File: config.mk
export PLATFORM = ihp-sg13g2
export DESIGN_NAME = vga_timing_gen
export DESIGN_NICKNAME = d
export VERILOG_FILES = /design/src/rtl/vga_timing_gen.sv
export SDC_FILE = /design/constraint.sdc
export NUM_CORES = 1
export LEC_CHECK = 0
export BUFFER_PORTS_ARGS = -buffer_cell sg13g2_buf_2
export CORE_UTILIZATION = 30
export CTS_CLUSTER_SIZE = 5
export DETAILED_ROUTE_END_ITERATION = 10
export HOLD_SLACK_MARGIN = 0.1
export PLACE_DENSITY = 0.58
export REMOVE_ABC_BUFFERS = 1
export SYNTH_ARGS = -nofsm -noshare
export SYNTH_HDL_FRONTEND = slang
export SYNTH_SLANG_ARGS = --single-unit
File: constraint.sdc
create_clock -name clk -period 2.3 [get_ports clk]
set_clock_uncertainty 0.2 [all_clocks]
set_input_delay 0.345 -clock clk [delete_from_list [all_inputs] [get_ports clk]]
set_output_delay 0.345 -clock clk [all_outputs]
set_load 0.005 [all_outputs]
File: src/rtl/vga_timing_gen.sv
// VGA timing generator: pixel-enable divider, request coordinates and a sync/blank delay line aligned to returned pixel data.
// Define TEST_PATTERN_EN to replace pix_r/g/b with a colour pattern derived from the delayed coordinate.
module vga_timing_gen #(
    parameter int CLK_DIV    = 6,
    parameter int H_VISIBLE  = 800,
    parameter int H_FRONT    = 40,
    parameter int H_SYNC     = 128,
    parameter int H_BACK     = 88,
    parameter int V_VISIBLE  = 600,
    parameter int V_FRONT    = 1,
    parameter int V_SYNC     = 4,
    parameter int V_BACK     = 23,
    parameter int HSYNC_POL  = 1,
    parameter int VSYNC_POL  = 1,
    parameter int CW         = 12,
    parameter int COLOR_BITS = 4,
    parameter int PIPE_DELAY = 2
) (
    input  logic                  clk,
    input  logic                  nrst,
    output logic                  pix_en,
    output logic [CW-1:0]         hcount,
    output logic [CW-1:0]         vcount,
    output logic                  active,
    output logic                  line_start,
    output logic                  frame_start,
    input  logic [COLOR_BITS-1:0] pix_r,
    input  logic [COLOR_BITS-1:0] pix_g,
    input  logic [COLOR_BITS-1:0] pix_b,
    output logic                  hsync,
    output logic                  vsync,
    output logic [COLOR_BITS-1:0] red,
    output logic [COLOR_BITS-1:0] green,
    output logic [COLOR_BITS-1:0] blue
);
    localparam int H_TOTAL  = H_VISIBLE + H_FRONT + H_SYNC + H_BACK;
    localparam int V_TOTAL  = V_VISIBLE + V_FRONT + V_SYNC + V_BACK;
    localparam int HS_START = H_VISIBLE + H_FRONT;
    localparam int HS_END   = HS_START + H_SYNC;
    localparam int VS_START = V_VISIBLE + V_FRONT;
    localparam int VS_END   = VS_START + V_SYNC;
    localparam int TW       = (CLK_DIV > 1) ? $clog2(CLK_DIV) : 1;
    localparam int PD       = (PIPE_DELAY > 0) ? PIPE_DELAY : 1;
    localparam logic HS_IDLE = (HSYNC_POL == 0);
    localparam logic VS_IDLE = (VSYNC_POL == 0);
`ifdef TEST_PATTERN_EN
    localparam int EW = 3 + 2 * CW;
`else
    localparam int EW = 3;
`endif

    logic [TW-1:0]         tick_q, tick_d;
    logic [CW-1:0]         hcount_q, hcount_d;
    logic [CW-1:0]         vcount_q, vcount_d;
    logic [PD-1:0][EW-1:0] pipe_q, pipe_d;
    logic                  hsync_q, hsync_d;
    logic                  vsync_q, vsync_d;
    logic [COLOR_BITS-1:0] red_q, red_d;
    logic [COLOR_BITS-1:0] green_q, green_d;
    logic [COLOR_BITS-1:0] blue_q, blue_d;

    logic                  active_w, hs_raw, vs_raw;
    logic [EW-1:0]         cur_entry, tap_entry;
    logic                  tap_active, tap_hs, tap_vs;
    logic [COLOR_BITS-1:0] src_r, src_g, src_b;

    assign pix_en   = (tick_q == '0) && nrst;
    assign active_w = (int'(hcount_q) < H_VISIBLE) && (int'(vcount_q) < V_VISIBLE);
    assign hs_raw   = (int'(hcount_q) >= HS_START) && (int'(hcount_q) < HS_END);
    assign vs_raw   = (int'(vcount_q) >= VS_START) && (int'(vcount_q) < VS_END);

`ifdef TEST_PATTERN_EN
    assign cur_entry = {hcount_q, vcount_q, active_w, hs_raw, vs_raw};
`else
    assign cur_entry = {active_w, hs_raw, vs_raw};
`endif

    // With no pipeline the pixel source is combinational, so the tap is the live coordinate.
    assign tap_entry  = (PIPE_DELAY == 0) ? cur_entry : pipe_q[PD-1];
    assign tap_active = tap_entry[2];
    assign tap_hs     = tap_entry[1];
    assign tap_vs     = tap_entry[0];

`ifdef TEST_PATTERN_EN
    logic [CW-1:0] tap_h, tap_v;
    logic          unused_pix;
    assign tap_h      = tap_entry[EW-1 -: CW];
    assign tap_v      = tap_entry[3 +: CW];
    assign src_r      = tap_h[8 -: COLOR_BITS] & {COLOR_BITS{tap_v[8]}};
    assign src_g      = tap_h[8 -: COLOR_BITS] & {COLOR_BITS{tap_v[7]}};
    assign src_b      = tap_h[8 -: COLOR_BITS] & {COLOR_BITS{tap_v[6]}};
    assign unused_pix = ^{pix_r, pix_g, pix_b};
`else
    assign src_r = pix_r;
    assign src_g = pix_g;
    assign src_b = pix_b;
`endif

    always_comb begin
        tick_d   = (tick_q == TW'(CLK_DIV - 1)) ? '0 : tick_q + TW'(1);
        hcount_d = hcount_q;
        vcount_d = vcount_q;
        if (pix_en) begin
            if (hcount_q == CW'(H_TOTAL - 1)) begin
                hcount_d = '0;
                vcount_d = (vcount_q == CW'(V_TOTAL - 1)) ? '0 : vcount_q + CW'(1);
            end else begin
                hcount_d = hcount_q + CW'(1);
            end
        end
    end

    always_comb begin
        pipe_d  = pipe_q;
        hsync_d = hsync_q;
        vsync_d = vsync_q;
        red_d   = red_q;
        green_d = green_q;
        blue_d  = blue_q;
        if (pix_en) begin
            pipe_d[0] = cur_entry;
            for (int i = 1; i < PD; i++) begin
                pipe_d[i] = pipe_q[i-1];
            end
            hsync_d = tap_hs ^ HS_IDLE;
            vsync_d = tap_vs ^ VS_IDLE;
            red_d   = tap_active ? src_r : '0;
            green_d = tap_active ? src_g : '0;
            blue_d  = tap_active ? src_b : '0;
        end
    end

    always_ff @(posedge clk) begin
        if (!nrst) begin
            tick_q   <= '0;
            hcount_q <= '0;
            vcount_q <= '0;
            pipe_q   <= '0;
            hsync_q  <= HS_IDLE;
            vsync_q  <= VS_IDLE;
            red_q    <= '0;
            green_q  <= '0;
            blue_q   <= '0;
        end else begin
            tick_q   <= tick_d;
            hcount_q <= hcount_d;
            vcount_q <= vcount_d;
            pipe_q   <= pipe_d;
            hsync_q  <= hsync_d;
            vsync_q  <= vsync_d;
            red_q    <= red_d;
            green_q  <= green_d;
            blue_q   <= blue_d;
        end
    end

    assign hcount      = hcount_q;
    assign vcount      = vcount_q;
    assign active      = active_w;
    assign line_start  = pix_en && (hcount_q == '0);
    assign frame_start = line_start && (vcount_q == '0);
    assign hsync       = hsync_q;
    assign vsync       = vsync_q;
    assign red         = red_q;
    assign green       = green_q;
    assign blue        = blue_q;
endmodule
* Yosys cells after proc, flatten, opt, wreduce, memory -nomap -nowiden
Cells that the tools add are included.
** Operators by class
- Equal/unequal tests :: 3
- $mul :: 0
- Shift operators :: 0
- $lt $le $gt $ge :: 6
- Bitwise gates (word level) :: 1
- Reduce and logical (&&, ||, !) cells :: 11
- Divide/modulo/power cells :: 0
- Multiplexer cells :: 5
- $add $sub $neg :: 3
** Operators with widths (count)
- 12-bit by 10-bit < comparator with 1-bit output (second input constant) :: 4
- 12-bit by 1-bit adder with 12-bit output (second input constant) :: 2
- 12-bit by 10-bit greater-or-equal comparator with 1-bit output (second input constant) :: 2
- 12-bit zero test :: 2
- 12-bit two-way mux :: 2
- 12-bit by 10-bit == test with 1-bit output (second input constant) :: 1
- 12-bit by 11-bit == test with 1-bit output (second input constant) :: 1
- 4-bit two-way mux :: 3
- 1-bit logical AND :: 6
- 3-bit by 1-bit adder with 3-bit output (second input constant) :: 1
- 3-bit == test (second input constant) :: 1
- 3-bit zero test :: 1
- 2-bit AND reduction :: 1
- 2-bit OR reduction :: 1
- 1-bit inverter :: 1
** Storage, ports and cells
- RAM bits :: 0
- Word-level logic and storage cells :: 39
- Latch bits :: 0
- Output and inout bits :: 42
- Memories :: 0
- Bits of input ports :: 14
- Memory bits (read-only) :: 0
- Register bits :: 47

* Longest topological paths before layout
Gate-level depths: netlist of run 1.
- Depth in word-level cells :: 4
- Depth in mapped cells :: 7
- Mapped depth without buffers :: 6

* Worst setup path after synthesis of run 1
OpenSTA, ideal clock, no wires.
- Path kind :: in2out
- Start :: in nrst
- End :: out frame_start
- Arrival time :: 971 ps
- Slack :: 784 ps
- Buffers on the path :: 0
- Stages :: 5
- Path through :: nor2b_2 nand2_1 inv_2 nand2_1 nor4_1
** Between the ends
- Longest elaborated chain between the ends :: 3
** Ends and longest elaborated chain
- from (decl) :: line 20 : input logic nrst,
- 1-bit logical AND :: line 67 : assign pix_en = (tick_q == '0) && nrst;
- 1-bit logical AND :: line 160 : assign line_start = pix_en && (hcount_q == '0);
- 1-bit logical AND :: line 161 : assign frame_start = line_start && (vcount_q == '0);
- to (decl) :: line 26 : output logic frame_start,
Every way passes these cells.

* Worst setup path in the final report of run 1
- Start :: in nrst
- End :: reg green_q[0], in the netlist green[0]
** Between the ends
- Longest elaborated chain between the ends :: 1
** Ends and longest elaborated chain
- 1-bit logical AND :: line 67
- to (signal assigned) :: line 152 : green_q <= green_d;
- to (decl) :: line 59 : logic [COLOR_BITS-1:0] green_q, green_d;
Several ways; a longest one is shown, not always the timed one.
A chain may end at the register's enable or synchronous reset.

==> results of run 1 <==
kinds of logic (layout without fill, tap and decap cells):
logic type,Yosys count,count (layout),synth area share
AND/OR/NAND/NOR,131,131,0.278
flip-flops,47,47,0.538
AO/OA/AOI/OAI,32,32,0.0687
buffers and inverters,23,107,0.0390
XOR/XNOR,22,22,0.0746
other,1,47,0.00170
cells in the mapped netlist (all sizes together), types with 3 or more instances:
| cell type | number | area [um^2] |
|---|---|---|
| and3 | 4 | 50.8 |
| xnor2 | 10 | 145 |
| nand4 | 10 | 109 |
| nand3 | 25 | 227 |
| nor4 | 7 | 76.2 |
| nand2 | 30 | 221 |
| nor2b | 3 | 30.8 |
| nor3 | 13 | 125 |
| buf | 12 | 105 |
| and2 | 5 | 45.4 |
| a21oi | 20 | 181 |
| or4 | 3 | 43.5 |
| o21ai | 11 | 99.8 |
| nor2 | 24 | 178 |
| dfrbpq | 47 | 2300 |
| inv | 11 | 61.7 |
| xor2 | 12 | 174 |
worst max-delay path, delay by kind of cell:
family                 cells  cell delay, ns
AOI/OAI and AO/OA          1            0.09
and+or+nand+nor            3            0.40
buffers and inverters      6            1.24
area by class of cell:
| class | instances | area, um^2 | area share |
|---|---|---|---|
| Clock buffer | 9 | 131 | 0.0237 |
| Inverter | 11 | 61.7 | 0.0112 |
| Timing Repair Buffer | 86 | 871 | 0.158 |
| Sequential cell | 47 | 2300 | 0.418 |
| Multi-Input combinational cell | 185 | 1800 | 0.327 |
| Clock inverter | 1 | 5.44 | 0.000987 |
| Tie cell | 47 | 341 | 0.0619 |
metal layers:
| layer | routed length (um) | up-vias |
|---|---|---|
| Metal1 | - | 1131 |
| Metal2 | 4630 | 927 |
| Metal3 | 3790 | 25 |
| Metal4 | 157 | 0 |
| Metal5 | 0 | - |
registers in the layout, indices dropped and copies added (netlist names):
register	count
hsync	1
red	4
blue	4
vsync	1
tick_q	3
hcount	12
pipe_q	3
tap_entry	3
vcount	12
green	4
how the worst max path moves through the flow:
| stage | end | slack, ns | depth (start not counted) |
|---|---|---|---|
| detailed placement | frame_start | 0.54 | 7 |
| global placement | vcount[11] | 0.55 | 6 |
| finish | green[0] | 0.14 | 10 |
| CTS | green[0] | 0.1 | 10 |
| floorplan | frame_start | 0.36 | 5 |
| global route | green[0] | 0.008 | 10 |
metrics by stage:
step	std cells	setup WS, ns	util	cell area (um^2)
final	386	0.144	0.395	5510
after global routing	386	0.00757	0.395	5510
after CTS	385	0.0986	0.394	5500
after detailed placement	360	0.540	0.367	5110
after global placement	360	0.554	0.367	5110
after floorplan	290	0.361	-	4510
power groups by stage:
stage / Sequential (mW) / Clock (mW) / Combinational, mW
3_3_place_gp: 1.14 / 0 / 0.0730
2_1_floorplan: 1.14 / 0 / 0.0375
3_5_place_dp: 1.14 / 0 / 0.0734
6_report: 1.13 / 0.326 / 0.0879
5_1_grt: 1.13 / 0.370 / 0.0993
4_1_cts: 1.13 / 0.339 / 0.0864
what timing repair did:
action	CTS	global route
endpoints found under the hold margin	12	1
gates resized for setup	0	1
endpoints found under the setup margin	0	2
hold buffers	15	1
==> run_results.csv, run 1 <==
group,metric,value,unit
outcome,status,"complete, no violations",
synthesis,syn_area,4280,um^2
global_routing,grt_busiest_layer,"Metal2",
synthesis,synth_ff_type,"dfrbpq_1",
timing,drv_fanout,0,
global_routing,grt_start_max_net_pins,9,
timing,finalSetupTns,0,ns
timing,fmax,464,MHz
place,port_buffers,55,
cts,cts_buffers,9,
flow_run,maxCapViolCount,0,
final_layout,num-fill-cells,891,
final_layout,layout-drive-gt1-share,0.184,
critical_path,max_stage_delay,0.38,ns
power_and_ir_drop,ir_drop,2060,uV
timing,finalHoldWorstSlack,0.0996,ns
critical_path,crit_arrival,2.07,ns
floorplan,fp.dieW,154,um
global_routing,antenna_found_initial,0,
critical_path,cp_slowest_cell,"dlygate4sd3_1",
critical_path,endpoint_kind,"flip-flop",
worst_hold_path,hold_class,"flip-flop to flip-flop",
cts,h-tree-depth,3,
floorplan,coreArea,13900,um^2
floorplan,die_area,23800,um^2
detailed_routing,drcViolationCount,0,
floorplan,ios,56,
timing,rsz0062_at_grt,"no",
power_and_ir_drop,power_frac_clock,0.211,
detailed_routing,vias,2083,
synthesis,ys_ff_latch,47,
final_layout,final_cell_mix,"buf_2, dfrbpq_1, tiehi",
cts,cts.sinks,47,
global_routing,grt_pass1_vias,2151,
timing,slew_headroom,0.863,
detailed_routing,dr.first_iter.drc_count,133,
critical_path,r2r_start,"tick_q[1]",
power_and_ir_drop,seq_power_share,0.732,
timing,tightest_slew,0.343,ns
global_routing,grt_overflow_total,0,
synthesis,syn_inst,256,
critical_path,rr_endpoint,"green[0]",
power_and_ir_drop,sw_frac_of_total,0.153,
power_and_ir_drop,p_sw,0.236,mW
power_and_ir_drop,p_int,1.31,mW
power_and_ir_drop,finalPower,1.54,mW
timing,finalMaxSlewViolations,0,
global_routing,gr-usage-metal3,0.0810,
detailed_routing,final_antenna_net_count,0,
timing,finalSetupViolCount,0,
critical_path,crit_path_max_fanout,8,
cts,cts_setup_buffers,0,
global_routing,grt_first_pass_wirelength,13700,um
floorplan,floorplan.initialDensity,0.307,
power_and_ir_drop,p_leak,549,nW
worst_hold_path,holdPathEnd,"hsync",
place,place.gp.congestion,0.488,
cts,ctsLongestPathBuffers,2,
critical_path,crit_start,"nrst",
floorplan,fp-row-count,31,
final_layout,final_common_cell,"buf_2",
synthesis,synth_warnings,1,
timing,hold_viol_final,0,
power_and_ir_drop,pwr_density_cell,280,nW/um^2
detailed_routing,dr.pass1.iters,4,
final_layout,final_nets,401,
cts,cts.clk_slew.worst_paths,0.04,ns
critical_path,reg2regPathDepth,8,
floorplan,n_tap_cell,0,
timing,fin_crit_sh,0.937,
cts,cts_tree,"done",
critical_path,cp.required,2.21,ns
worst_hold_path,hold_path_depth,2,
floorplan,fp.dieH,154,um
detailed_routing,wirelength,8590,um
final_layout,synthToLayoutAreaGrowth,28.9,%
power_and_ir_drop,combinationalPowerShare,0.057,
synthesis,syn_area_per_cell,16.7,um^2
synthesis,ys_types,32,
cts,insertion_delay,0.23,ns
timing,finalWorstPathRequiredPeriod,2.16,ns
detailed_routing,drt-wirelength-per-cell,22.2,um
synthesis,synth_seq_area_share,0.538,
final_layout,diodes,0,
global_routing,use_metal2,0.128,
global_routing,use_metal4,0,
place,place_hpwl,6650,um
detailed_routing,vias_per_cell,5.40,
cts,cts_root_buf,"buf_4",
critical_path,start_kind,"primary input",
critical_path,r2r_setup_slack,0.52,ns
worst_hold_path,min_from,"hsync",
critical_path,crit_type,"primary input to flip-flop",
global_routing,grtUsageTotal,0.0509,
critical_path,path_cells,"dlygate4sd3_1, buf_2, nor2b_2, nand2_1, inv_2, buf_2, buf_1, nand3_1, a21oi_1, dlygate4sd3_1",
Power figures use the tool's default switching activity.
==> run 2: changes to the inputs <==
ABC_AREA = 1   (was not set)
==> run_results.csv, run 2 <==
group,metric,value,unit
timing,drv_fanout,0,
floorplan,fp-row-count,31,
detailed_routing,dr.pass1.iters,4,
timing,fin_crit_sh,0.770,
detailed_routing,wirelength,8420,um
final_layout,diodes,0,
synthesis,yosysTopAreaCell,"dfrbpq_1",
critical_path,r2r_start,"tick_q[0]",
place,place.gp.congestion,0.473,
critical_path,start_kind,"flip-flop",
timing,finalWorstPathRequiredPeriod,1.77,ns
floorplan,n_tap_cell,0,
cts,cts_tree,"done",
cts,hold_buffers,10,
detailed_routing,drt-wirelength-per-cell,20.9,um
final_layout,layout-drive-gt1-share,0.196,
floorplan,fp.dieW,154,um
synthesis,syn_inst,279,
critical_path,r2r_setup_slack,0.64,ns
worst_hold_path,hold_class,"flip-flop to flip-flop",
worst_hold_path,hold_path_depth,1,
critical_path,cp_slowest_cell,"dfrbpq_1",
timing,finalMaxSlewViolations,0,
detailed_routing,vias_per_cell,5.07,
timing,slew_headroom,0.906,
global_routing,antenna_found_initial,0,
synthesis,synth_common_cells,"dfrbpq_1, inv_1, nor2_1",
final_layout,final_common_cell,"buf_2",
timing,finalSetupViolCount,0,
timing,hold_viol_final,0,
timing,fmax,564,MHz
floorplan,coreArea,13900,um^2
floorplan,floorplan.initialDensity,0.307,
synthesis,ys_types,31,
critical_path,crit_arrival,1.23,ns
place,place_hpwl,6690,um
cts,cts_setup_buffers,0,
power_and_ir_drop,finalPower,1.56,mW
cts,cts.sinks,47,
critical_path,path_cells,"nor2_2, nand3_1, inv_1, and3_1, nor2b_1, buf_2",
cts,cts_buffers,9,
critical_path,endpoint_kind,"primary output",
flow_run,maxCapViolCount,0,
place,port_buffers,55,
cts,cts_resized,0,
outcome,status,"complete, no violations",
global_routing,grt_overflow_total,0,
cts,h-tree-depth,3,
critical_path,max_stage_delay,0.21,ns
cts,ctsLongestPathBuffers,2,
power_and_ir_drop,p_leak,549,nW
critical_path,crit_start,"tick_q[0]",
synthesis,synth.area.top_cells,"dfrbpq_1, inv_1, nand3_1",
power_and_ir_drop,ir_drop,3820,uV
final_layout,utilization,0.390,
critical_path,crit_type,"flip-flop to primary output",
final_layout,stdcell_area,5420,um^2
global_routing,grtUsageTotal,0.0507,
detailed_routing,drcViolationCount,0,
timing,rsz0062_at_grt,"no",
place,dpl_cell_area,5120,um^2
critical_path,crit_path_max_fanout,5,
cts,cts.clk_slew.worst_paths,0.04,ns
final_layout,num-fill-cells,893,
global_routing,grt_pass1_vias,2214,
timing,tightest_slew,0.236,ns
floorplan,ios,56,
global_routing,grt_start_max_net_pins,9,
synthesis,synth_seq_area_share,0.540,
global_routing,grt_first_pass_wirelength,13700,um
floorplan,fp.dieH,154,um
timing,finalSetupTns,0,ns
synthesis,ys_ff_latch,47,
timing,finalHoldWorstSlack,0.102,ns
detailed_routing,final_antenna_net_count,0,
floorplan,die_area,23800,um^2
detailed_routing,vias,2050,
synthesis,synth_ff_type,"dfrbpq_1",
synthesis,syn_area_per_cell,15.3,um^2
detailed_routing,dr.first_iter.drc_count,98,
critical_path,rr_endpoint,"vcount[8]",
synthesis,syn_area,4260,um^2
synthesis,synth.most_common_cell,"dfrbpq_1",
cts,cts_root_buf,"buf_4",
final_layout,final_cell_mix,"buf_2, dfrbpq_1, tiehi",
power_and_ir_drop,pwr_density_cell,289,nW/um^2
final_layout,final_nets,419,
worst_hold_path,holdPathEnd,"tick_q[0]",
synthesis,synth_warnings,1,
final_layout,synthToLayoutAreaGrowth,27.1,%
worst_hold_path,min_from,"tick_q[0]",
critical_path,cp.required,1.75,ns
critical_path,reg2regPathDepth,9,
synthesis,yosys.area.top_type_share,0.540,
cts,insertion_delay,0.23,ns
run 2: area by class of cell:
type	instances	area, um^2	share of cell area
flip-flops and latches	47	2300	0.425
clock inverters	1	5.44	0.00101
repair buffers	76	742	0.137
inverters	45	249	0.0459
clock buffers	9	131	0.0241
tie cells	47	341	0.0630
multi-input cells	179	1650	0.304
run 2: cells by family (layout without fill, tap and decap cells):
kind of cell	count (synthesis)	count (layout)	share of synthesized area
buffers and inverters	52	131	0.0719
other	1	47	0.00170
AND/OR/NAND/NOR	138	138	0.289
XOR/XNOR	5	5	0.0170
flip-flops	47	47	0.540
AO/OA/AOI/OAI	36	36	0.0804
run 2: worst max path at each step:
stage | to | cells past startpoint | slack, ns
2_1_floorplan | frame_start | 4 | 0.33
3_3_place_gp | vcount[8] | 9 | 0.54
3_5_place_dp | vcount[8] | 9 | 0.50
4_1_cts | frame_start | 6 | 0.49
5_1_grt | frame_start | 6 | 0.37
6_report | frame_start | 6 | 0.53
run 2: metal layers:
metal | GRT usage | vias up | routed length (um)
Metal5 | 0 | - | 0
Metal4 | 0 | 0 | 59
Metal3 | 0.0814 | 17 | 3800
Metal2 | 0.127 | 881 | 4560
Metal1 | - | 1152 | -
run 2: worst max-delay path: cells and delay by family, from the launching register on:
kind	cells	cell delay (ns)
simple gates	4	0.55
buf+inv	2	0.25
flops	1	0.21
run 2: where the power goes:
part / total [mW] / switching (mW) / internal (mW)
Sequential: 1.15 / 0.0107 / 1.13
Clock: 0.323 / 0.177 / 0.145
Combinational: 0.0967 / 0.0554 / 0.0412
Total: 1.56 / 0.243 / 1.32
run 2: per-stage QoR:
step	worst slack, ns	instances
CTS	0.487	404
floorplan	0.328	318
finish	0.528	404
global placement	0.544	384
global route	0.368	404
detailed placement	0.496	384
==> run 3: changes to the inputs <==
clock period = 1.7 ns   (was 2.3 ns; I/O delays follow)
==> run_results.csv, run 3 (synthesized netlist as in run 2, its figures left out) <==
group,metric,value,unit
detailed_routing,drcViolationCount,0,
final_layout,stdcell_area,5570,um^2
critical_path,crit_type,"flip-flop to primary output",
critical_path,start_kind,"flip-flop",
detailed_routing,dr.pass1.iters,4,
flow_run,maxCapViolCount,0,
timing,finalMaxSlewViolations,0,
timing,finalWorstPathRequiredPeriod,1.62,ns
floorplan,fp-row-count,31,
timing,fin_crit_sh,0.953,
power_and_ir_drop,p_leak,540,nW
critical_path,crit_path_max_fanout,5,
cts,cts.sinks,47,
cts,insertion_delay,0.23,ns
final_layout,final_common_cell,"buf_2",
global_routing,grtUsageTotal,0.0501,
power_and_ir_drop,seq_power_share,0.729,
critical_path,path_cells,"nor2_1, nand2_1, nor4_2, and3_1, nor2b_1, buf_2",
floorplan,fp.dieW,154,um
detailed_routing,final_antenna_net_count,0,
place,place.gp.congestion,0.473,
detailed_routing,dr.first_iter.drc_count,87,
cts,cts_tree,"done",
final_layout,synthToLayoutAreaGrowth,30.7,%
timing,finalSetupTns,0,ns
detailed_routing,dr_wl_metal4,181,um
final_layout,utilization,0.401,
floorplan,coreArea,13900,um^2
timing,hold_viol_final,0,
global_routing,grt_first_pass_wirelength,13600,um
global_routing,grt_overflow_total,0,
cts,cts.clk_slew.worst_paths,0.04,ns
timing,drv_fanout,0,
critical_path,cp.buffers_inverters,1,
final_layout,layout-drive-gt1-share,0.206,
cts,cts_buffers,9,
floorplan,die_area,23800,um^2
global_routing,grt_start_max_net_pins,9,
floorplan,fp.dieH,154,um
place,dp_cells,385,
power_and_ir_drop,p_int,1.80,mW
critical_path,endpoint_kind,"primary output",
power_and_ir_drop,combinationalPowerShare,0.066,
power_and_ir_drop,power_frac_clock,0.205,
detailed_routing,wirelength,8570,um
cts,ctsLongestPathBuffers,2,
timing,slew_headroom,0.884,
cts,cts_root_buf,"buf_4",
power_and_ir_drop,sw_frac_of_total,0.155,
floorplan,floorplan.initialDensity,0.307,
detailed_routing,wl_metal3,3770,um
power_and_ir_drop,pwr_density_cell,382,nW/um^2
timing,finalSetupViolCount,0,
final_layout,final_nets,428,
timing,tightest_slew,0.291,ns
power_and_ir_drop,ir_drop,3410,uV
place,port_buffers,55,
power_and_ir_drop,p_sw,0.331,mW
critical_path,cp.required,1.24,ns
critical_path,cp_slowest_cell,"dfrbpq_1",
floorplan,ios,56,
timing,fmax,617,MHz
outcome,status,"complete, no violations",
global_routing,antenna_found_initial,0,
detailed_routing,drt-wirelength-per-cell,20.8,um
critical_path,max_stage_delay,0.21,ns
place,place_hpwl,6630,um
place,dpl_cell_area,5140,um^2
final_layout,finalNonFillerCells,413,
critical_path,crit_arrival,1.17,ns
global_routing,grt_pass1_vias,2214,
worst_hold_path,hold_class,"flip-flop to flip-flop",
detailed_routing,vias,2131,
final_layout,diodes,0,
floorplan,n_tap_cell,0,
cts,h-tree-depth,3,
final_layout,final_cell_mix,"buf_2, tiehi, dfrbpq_1",
detailed_routing,wl_metal2,4620,um
detailed_routing,vias_per_cell,5.16,
critical_path,crit_family,"simple AND/OR/NAND/NOR gates",
[run 3: cell types whose count changed in the layout (fill, tap and decap cells not counted)]
cell           change
buf_1              +1
dlygate4sd3_1      +5
nor4_2             +1
nor4_1             -1
buf_2              +1
dfrbpq_2           +1
dfrbpq_1           -1
buf_4              +1
nor2_1             -1
nor2_2             +1
buf_8              +1
[run 3: what timing repair did]
action	CTS	global route
resized for setup	0	3
pin swaps	1	0
hold buffers	15	0
hold endpoints to repair	16	0
setup endpoints to repair	1	5
setup buffers	2	1
[run 3: power by group through the flow]
stage / clock network (mW) / registers [mW] / logic, mW
finish: 0.436 / 1.55 / 0.141
CTS: 0.460 / 1.55 / 0.142
global route: 0.508 / 1.55 / 0.158
detailed placement: 0 / 1.57 / 0.121
global placement: 0 / 1.57 / 0.119
floorplan: 0 / 1.57 / 0.0560
[run 3: routing by layer]
layer   GRT usage  up-vias  part of all wire
Metal5          0        -                 0
Metal4          0        0             0.021
Metal3     0.0787       36              0.44
Metal2      0.127      926              0.54
Metal1          -     1169                 -
[run 3: layout make-up]
type / instances / area [um^2]
clock inverter: 1 / 5.44
timing repair buffer: 85 / 878
multi-input combinational: 179 / 1660
fill: 901 / 8320
inverter: 45 / 249
tie: 47 / 341
clock buffer: 9 / 131
sequential: 47 / 2300
[run 3: tightest hold or removal path: cells and delay by family, from the launching register on]
family             cells  cell delay [ns]
DFF                    1             0.19
and+or+nand+nor        1             0.04
AOI/OAI and AO/OA      1             0.04
[run 3: worst paths after layout]
kind | cells past startpoint | startpoint | end | slack (ns)
max | 6 | hcount[6] | frame_start | 0.08
min reg2reg | 2 | pipe_q[0] | tap_entry[0] | 0.10
max reg2reg | 10 | tick_q[0] | vcount[9] | 0.15
min | 2 | pipe_q[0] | tap_entry[0] | 0.10
[run 3: per-stage QoR]
| step | total power [mW] | setup slack [ns] | hold slack (ns) |
|---|---|---|---|
| floorplan | 1.62 | -0.0924 | 0.0682 |
| global placement | 1.69 | 0.0620 | 0.0761 |
| detailed placement | 1.69 | -0.00620 | 0.0845 |
| CTS | 2.15 | 0.00454 | 0.101 |
| global route | 2.22 | -0.0423 | 0.112 |
| finish | 2.13 | 0.0799 | 0.100 |
